`config.mk`:
```
export PLATFORM = asap7
export DESIGN_NAME = mm_copro_ctrl
export DESIGN_NICKNAME = d
export VERILOG_FILES = /design/src/rtl/mm_copro_ctrl.sv
export SDC_FILE = /design/constraint.sdc
export NUM_CORES = 2
export LEC_CHECK = 0
export BUFFER_PORTS_ARGS = -buffer_cell BUFx4_ASAP7_75t_R
export CAP_MARGIN = 10
export CORE_MARGIN = 2
export CORE_UTILIZATION = 46
export CORNER = TC
export CTS_BUF_LIST = BUFx4_ASAP7_75t_R BUFx8_ASAP7_75t_R
export CTS_CLUSTER_DIAMETER = 10
export DETAILED_ROUTE_END_ITERATION = 16
export PLACE_DENSITY = 0.64
export SYNTH_ARGS = -nofsm -noshare
export SYNTH_HDL_FRONTEND = slang
export SYNTH_SLANG_ARGS = --single-unit
```
`constraint.sdc`:
```
# times in ps, capacitances in fF
create_clock -name clk_i -period 2380 [get_ports clk_i]
set_clock_uncertainty 10 [all_clocks]
set_input_delay 476 -clock clk_i [delete_from_list [all_inputs] [get_ports clk_i]]
set_output_delay 476 -clock clk_i [all_outputs]
set_load 5 [all_outputs]
```
`src/rtl/mm_copro_ctrl.sv`:
```
// Execution controller for the sparse x dense matrix-multiply coprocessor.
// Runs LOAD_DENSE / LOAD_SPARSE / RESET_ACC / STORE_ACC one at a time and drives the result port.
module mm_copro_ctrl #(
    parameter int XLEN        = 32,
    parameter int DENSE_DEPTH = 16,
    parameter int ID_WIDTH    = 3,
    parameter int CNT_WIDTH   = 16
) (
    input  logic                 clk_i,
    input  logic                 rst_i,
    input  logic                 issue_valid_i,
    output logic                 issue_ready_o,
    input  logic [1:0]           issue_op_i,
    input  logic [ID_WIDTH-1:0]  issue_id_i,
    input  logic [4:0]           issue_rd_i,
    input  logic [XLEN-1:0]      issue_rs1_i,
    input  logic [XLEN-1:0]      issue_rs2_i,
    output logic                 result_valid_o,
    input  logic                 result_ready_i,
    output logic [ID_WIDTH-1:0]  result_id_o,
    output logic [4:0]           result_rd_o,
    output logic [XLEN-1:0]      result_data_o,
    output logic                 busy_o,
    output logic [CNT_WIDTH-1:0] mac_count_o,
    output logic                 oob_err_o
);
    localparam int IDXW = $clog2(DENSE_DEPTH);

    localparam logic [1:0] OP_LOAD_DENSE  = 2'b00;
    localparam logic [1:0] OP_LOAD_SPARSE = 2'b01;
    localparam logic [1:0] OP_RESET_ACC   = 2'b10;
    localparam logic [1:0] OP_STORE_ACC   = 2'b11;

    typedef enum logic [1:0] {
        S_IDLE = 2'd0,
        S_MUL  = 2'd1,
        S_ACC  = 2'd2,
        S_RESP = 2'd3
    } state_t;

    state_t                r_state;
    state_t                w_next_state;
    logic [XLEN-1:0]       r_dense [DENSE_DEPTH];
    logic [XLEN-1:0]       r_acc;
    logic [XLEN-1:0]       r_prod;
    logic                  r_prod_live;
    logic [CNT_WIDTH-1:0]  r_mac_count;
    logic                  r_oob;
    logic                  r_res_valid;
    logic [ID_WIDTH-1:0]   r_res_id;
    logic [4:0]            r_res_rd;
    logic [XLEN-1:0]       r_res_data;

    logic                  w_accept;
    logic [IDXW-1:0]       w_idx;
    logic                  w_oob;
    logic [XLEN-1:0]       w_prod;

    function automatic logic [CNT_WIDTH-1:0] sat_inc(input logic [CNT_WIDTH-1:0] v);
        if (v == {CNT_WIDTH{1'b1}}) begin
            sat_inc = v;
        end else begin
            sat_inc = v + {{(CNT_WIDTH-1){1'b0}}, 1'b1};
        end
    endfunction

    assign issue_ready_o  = (r_state == S_IDLE);
    assign busy_o         = (r_state != S_IDLE);
    assign w_accept       = issue_valid_i & issue_ready_o;
    assign w_idx          = issue_rs2_i[IDXW-1:0];
    // Any index bit above the buffer range means the access is out of bounds.
    assign w_oob          = |issue_rs2_i[XLEN-1:IDXW];
    assign w_prod         = issue_rs1_i * r_dense[w_idx];

    assign result_valid_o = r_res_valid;
    assign result_id_o    = r_res_id;
    assign result_rd_o    = r_res_rd;
    assign result_data_o  = r_res_data;
    assign mac_count_o    = r_mac_count;
    assign oob_err_o      = r_oob;

    // State register.
    always_ff @(posedge clk_i) begin
        if (rst_i) begin
            r_state <= S_IDLE;
        end else begin
            r_state <= w_next_state;
        end
    end

    // Next-state logic: only LOAD_SPARSE and STORE_ACC leave IDLE.
    always_comb begin
        w_next_state = r_state;
        case (r_state)
            S_IDLE: begin
                if (w_accept && (issue_op_i == OP_LOAD_SPARSE)) begin
                    w_next_state = S_MUL;
                end else if (w_accept && (issue_op_i == OP_STORE_ACC)) begin
                    w_next_state = S_RESP;
                end else begin
                    w_next_state = S_IDLE;
                end
            end
            S_MUL:  w_next_state = S_ACC;
            S_ACC:  w_next_state = S_IDLE;
            S_RESP: begin
                if (result_ready_i) begin
                    w_next_state = S_IDLE;
                end else begin
                    w_next_state = S_RESP;
                end
            end
            default: w_next_state = S_IDLE;
        endcase
    end

    // Dense buffer, MAC datapath, sticky error and result registers.
    always_ff @(posedge clk_i) begin
        if (rst_i) begin
            for (int i = 0; i < DENSE_DEPTH; i++) begin
                r_dense[i] <= {XLEN{1'b0}};
            end
            r_acc       <= {XLEN{1'b0}};
            r_prod      <= {XLEN{1'b0}};
            r_prod_live <= 1'b0;
            r_mac_count <= {CNT_WIDTH{1'b0}};
            r_oob       <= 1'b0;
            r_res_valid <= 1'b0;
            r_res_id    <= {ID_WIDTH{1'b0}};
            r_res_rd    <= 5'd0;
            r_res_data  <= {XLEN{1'b0}};
        end else begin
            if (w_accept) begin
                case (issue_op_i)
                    OP_LOAD_DENSE: begin
                        if (w_oob) begin
                            r_oob <= 1'b1;
                        end else begin
                            r_dense[w_idx] <= issue_rs1_i;
                        end
                    end
                    OP_LOAD_SPARSE: begin
                        // An out-of-range op still walks MUL/ACC but adds zero and is not counted.
                        r_prod      <= w_oob ? {XLEN{1'b0}} : w_prod;
                        r_prod_live <= ~w_oob;
                        if (w_oob) begin
                            r_oob <= 1'b1;
                        end
                    end
                    OP_RESET_ACC: begin
                        r_acc       <= {XLEN{1'b0}};
                        r_mac_count <= {CNT_WIDTH{1'b0}};
                        r_oob       <= 1'b0;
                    end
                    OP_STORE_ACC: begin
                        r_res_valid <= 1'b1;
                        r_res_id    <= issue_id_i;
                        r_res_rd    <= issue_rd_i;
                        r_res_data  <= r_acc;
                    end
                    default: begin
                        r_oob <= r_oob;
                    end
                endcase
            end
            if (r_state == S_MUL) begin
                r_acc <= r_acc + r_prod;
                if (r_prod_live) begin
                    r_mac_count <= sat_inc(r_mac_count);
                end
            end
            if ((r_state == S_RESP) && result_ready_i) begin
                r_res_valid <= 1'b0;
            end
        end
    end

endmodule
```
== Yosys cells after proc, flatten, opt, wreduce, memory -nomap -nowiden ==
Memories as Yosys holds them, arrays and structs flattened.
Index checks and enable logic that the tools add are counted.

* Muxes and demuxes: 25
* Multiply operators: 1
* $add $sub $neg: 2
* Bitwise gates (word level): 2
* Eq/ne operators: 9
* Reduce and logical (&&, ||, !) cells: 17

{| class="wikitable"
|+ Operator list
! cell !! number
|-
| 32-bit 2-to-1 mux || 5
|-
| 16-bit 2-to-1 mux || 5
|-
| 32-bit adder || 1
|-
| 32-bit by 32-bit multiplier with 32-bit output || 1
|-
| 32-bit OR reduction || 1
|-
| 28-bit OR reduction || 1
|-
| 16-bit by 1-bit adder with 16-bit output, second input constant || 1
|-
| 16-bit == test, second input constant || 1
|-
| 1-bit 2-to-1 mux || 9
|-
| 2-bit == test, second input constant || 4
|-
| 2-bit one-hot mux with 4 select lines || 1
|-
| 2-bit nonzero test || 4
|-
| 2-bit 2-to-1 mux || 3
|-
| 2-bit AND reduction || 3
|-
| 2-bit by 1-bit == test with 1-bit output, second input constant || 2
|-
| 2-bit logical NOT || 2
|-
| 4-bit 2-to-1 mux || 1
|-
| 2-bit OR reduction || 2
|-
| 1-bit logical AND || 3
|-
| 3-bit inequality test, second input constant || 1
|-
| 3-bit AND reduction || 1
|-
| 2-bit by 1-bit inequality test with 1-bit output, second input constant || 1
|-
| 1-bit one-hot mux with 2 select lines || 1
|-
| 1-bit bitwise AND || 1
|-
| 1-bit NOT || 1
|}

* Bits in writable memories: 512
* Register bits: 125
* Bits of input ports: 78
* Memories: 1

{| class="wikitable"
|+ Memories
! memory !! depth !! width !! rd ports !! clocked after memory_dff !! write ports !! RTL line !! RTL
|-
| r_dense || 16 || 32 || 1 || 0 || 16 || 43 || <nowiki>logic [XLEN-1:0] r_dense [DENSE_DEPTH];</nowiki>
|}

== Longest topological paths before layout ==
* Word-level depth: 8
* Depth in mapped cells: 40
* Depth with buffers taken out: 32

== Worst setup path before layout ==
No wires, ideal clock.

* Path kind: input-to-reg
* Start: input port issue_rs2_i[0]
* End: register r_prod[31]
* Cell stages on the path: 35
* Slack: 630.0 ps
* Arrival: 1,733.7 ps
* Cells stage by stage: BUFx6f BUFx12f BUFx3 BUFx2 BUFx2 BUFx2 BUFx2 BUFx2 NAND2x1 OA211x2 OR3x1 AND3x1 AO21x1 BUFx2 NAND2x1 FAx1 INVx1 FAx1 FAx1 FAx1 FAx1 FAx1 INVx1 FAx1 FAx1 XNOR2x2 XNOR2x2 XNOR2x2 XNOR2x2 XNOR2x2 XNOR2x2 XNOR2x2 XNOR2x2 OR3x1 AO32x1

* Word-level cells in the longest chain between the ends: 3

{| class="wikitable"
|+ RTL lines
! element !! RTL line !! RTL
|-
| start, declared || 17 || <nowiki>input logic [XLEN-1:0] issue_rs2_i,</nowiki>
|-
| memory read 16 x 32 bit || -- ||
|-
| 32-bit by 32-bit multiplier with 32-bit output || 73 || <nowiki>assign w_prod = issue_rs1_i * r_dense[w_idx];</nowiki>
|-
| 32-bit 2-to-1 mux || 144 || <nowiki>r_prod <= w_oob ? {XLEN{1'b0}} : w_prod;</nowiki>
|-
| end signal, assigned || 124 || <nowiki>r_prod <= {XLEN{1'b0}};</nowiki>
|-
| end signal, assigned || 144 ||
|-
| end, declared || 45 || <nowiki>logic [XLEN-1:0] r_prod;</nowiki>
|}

No other way between the ends.
A chain may end at the register's enable or synchronous reset.

== Worst setup path in the final report ==
* Start: input port issue_rs2_i[0]
* End: register r_prod[19]

Same word-level chain as after synthesis.

==> impl_metrics.tcl <==
set metrics [dict create \
    status "complete, but fails checks" \
    failed_checks "slew limit" \
    yosys_warnings 1 \
    vias 48000 \
    ys_types 47 \
    htreeDepth 3 \
    syn_area_per_cell_um2 0.117 \
    grtUsageTotal_pct 10.5 \
    ys.flop_type "DFFHQNx1" \
    drive_gt1_share_pct 31.4 \
    clk_latency_ps 102 \
    power.share.combinational_pct 78.2 \
    cts.hold.buffers_added 0 \
    final_cell_mix "INVx1, DFFHQNx1, AND2x2" \
    cp_max_fo 171 \
    cts_buffers 82 \
    ys_seq_area_share_pct 26.8 \
    rows 143 \
    worstPathRequired_ps 2453 \
    die_h_um 42.8 \
    layout_min_cycle_time_ps 1843 \
    drv_cap 0 \
    via_per_inst 7.80 \
    clk_pin_slew_ps 15 \
    die_w_um 42.8 \
    dieArea_um2 1830 \
    ant_nets 0 \
    cts_tree "done" \
    dpl_cell_area_um2 687 \
    grt.overflow.total 0 \
    ys_ff_latch 637 \
    fin_area_um2 709 \
    dr.pass1.iters 6 \
    power.leakage_nw 657 \
    syn_to_final_growth_pct 2.52 \
    post-route-util_pct 47.4 \
    syn-cell-area_um2 692 \
    synth_top_area_cell "DFFHQNx1" \
    tightest_slew_ps 523 \
    critPathArrivalTime_ps 1916 \
    cellInternalPower_w 0.00155 \
    cts_max_path_buffers 3 \
    crit_path_frequent_cell "FAx1" \
    dr_wl_m3_um 8090 \
    synth_top_area_share_pct 26.8 \
    place_congestion 0.574 \
    worstSetupPathType "primary input to flop" \
    drt-wirelength-per-cell_um 2.64 \
    highest_layer "M5" \
    ir_worst_vdd_uv 5440 \
    max_stage_delay_ps 141 \
    switchingPower_w 0.00124 \
    grt_first_pass_wirelength_um 24700 \
    syn_inst 5933 \
    diodes 0 \
    drc 0 \
    sw_frac_of_total_pct 44.4 \
    drv_slew 127 \
    clock-sinks 637 \
    final_cells 6161 \
    min_from "mac_count_o[15]" \
    seq_area_um2 186 \
    fin_setup_tns_ps 0 \
    grt_max_degree 172 \
    dr_wl_m4_um 1500 \
    initial_core_util_pct 46.3 \
    placed_cells 6017 \
    power_frac_clock_pct 10.3 \
    m2_length_um 6220 \
    grt_pass1_vias 43200 \
    dpl.hpwl_um 10900 \
    synth_area_leaders "DFFHQNx1, FAx1, INVx1" \
    wl_um 16300 \
    core_area_um2 1490 \
    cp_slowest_cell "FAx1" \
    final_common_cell "INVx1" \
    nNetsFinal 6221 \
    cts_root_buffer "BUFx8" \
    finalSetupViolCount 0 \
    reg2reg_from "r_dense[15][4]" \
    startpoint_type "primary input" \
    seqPwrFrac_pct 11.5 \
    post_cts_resized 0 \
    numPortBuffers 137 \
    async_flop_share_pct 0 \
    crit_path_start "issue_rs2_i[0]" \
    fill_cells 7696 \
    drt_iter0_drc 1211 \
    synth_nets 6411 \
    p_per_area_nw_per_um2 3920 \
    ios 138 \
    grt_setup_unrepaired "false" \
    cts_setup_buffers 0 \
    hold_viol 0 \
    multi_input_area_um2 420 \
    timing.slew.headroom_pct -63.4 \
    max_freq_mhz 543 \
    hold_class "flop to flop" \
    end_kind "flop" \
    finalCritPeriodShare_pct 77.4 \
]
## synthesized netlist by cell type (all sizes together) (62+ instances only)
| master | count |
|---|---|
| INV | 1167 |
| DFFHQN | 637 |
| AND2 | 508 |
| BUF | 467 |
| OR3 | 405 |
| FA | 400 |
| OA21 | 341 |
| AO21 | 340 |
| NAND2 | 300 |
| OAI21 | 280 |
| OA211 | 217 |
| XNOR2 | 176 |
| AND3 | 124 |
| NOR2 | 94 |
| OAI22 | 94 |
| XOR2 | 77 |
| OR2 | 75 |
| MAJ | 62 |
## final timing paths
| path | end | slack, ps | cells after the start |
|---|---|---|---|
| setup / recovery | r_prod[19] | 537 | 28 |
| hold / removal | mac_count_o[15] | 55 | 1 |
| setup reg to reg | r_prod[19] | 1179 | 27 |
| hold reg to reg | mac_count_o[15] | 55 | 1 |
## area by class of cell
cell class	instances	area share, %
Multi-Input combinational cell	3662	59.3
Sequential cell	637	26.2
Inverter	1167	7.20
Clock buffer	126	2.82
Timing Repair Buffer	193	2.75
Tap cell	358	1.47
Clock inverter	18	0.284
## flip-flops by register name (all words and copies together) (netlist names)
register and cells:
result_id_o 3, r_acc 32, mac_count_o 16, r_prod 32
result_valid_o 1, result_data_o 32, result_rd_o 5, oob_err_o 1
r_state 2, r_dense 512, r_prod_live 1
## routing by layer
layer / global-route usage, % / up-vias
M7: 0 / -
M6: 0 / 0
M5: 2.17 / 0
M4: 1.78 / 284
M3: 21.7 / 2635
M2: 25.1 / 27600
M1: - / 17600
## cell families after synthesis
logic type	count (synthesis)	synth area share (%)
buffers and inverters	1634	12.4
and+or+nand+nor	1577	20.2
AOI/OAI and AO/OA	1370	21.7
DFF	637	26.8
adders and majority gates	462	13.0
xor gates and xnor gates	253	5.88
## stage by stage
step | setup slack, ps | hold WS (ps) | power, W
CTS | 596 | 54.1 | 0.00279
finish | 537 | 54.6 | 0.00278
global route | 533 | 55.8 | 0.00289
floorplan | 630 | 49.8 | 0.00232
global placement | 489 | 52.8 | 0.00250
detailed placement | 489 | 53.7 | 0.00251
## power groups by stage
stage	registers, W	logic (W)	clock network, W
floorplan	0.000330	0.00199	0
global placement	0.000330	0.00217	0
detailed placement	0.000330	0.00218	0
global route	0.000320	0.00227	0.000300
finish	0.000320	0.00217	0.000287
CTS	0.000320	0.00218	0.000289
## critical path: cells and delay by family
kind                       cells  cell delay, ps
buffers and inverters          5             211
adders and majority gates      4             318
and+or+nand+nor                7             237
AOI/OAI and AO/OA              8             315
xor gates and xnor gates       4             159
Power figures use the tool's default switching activity.
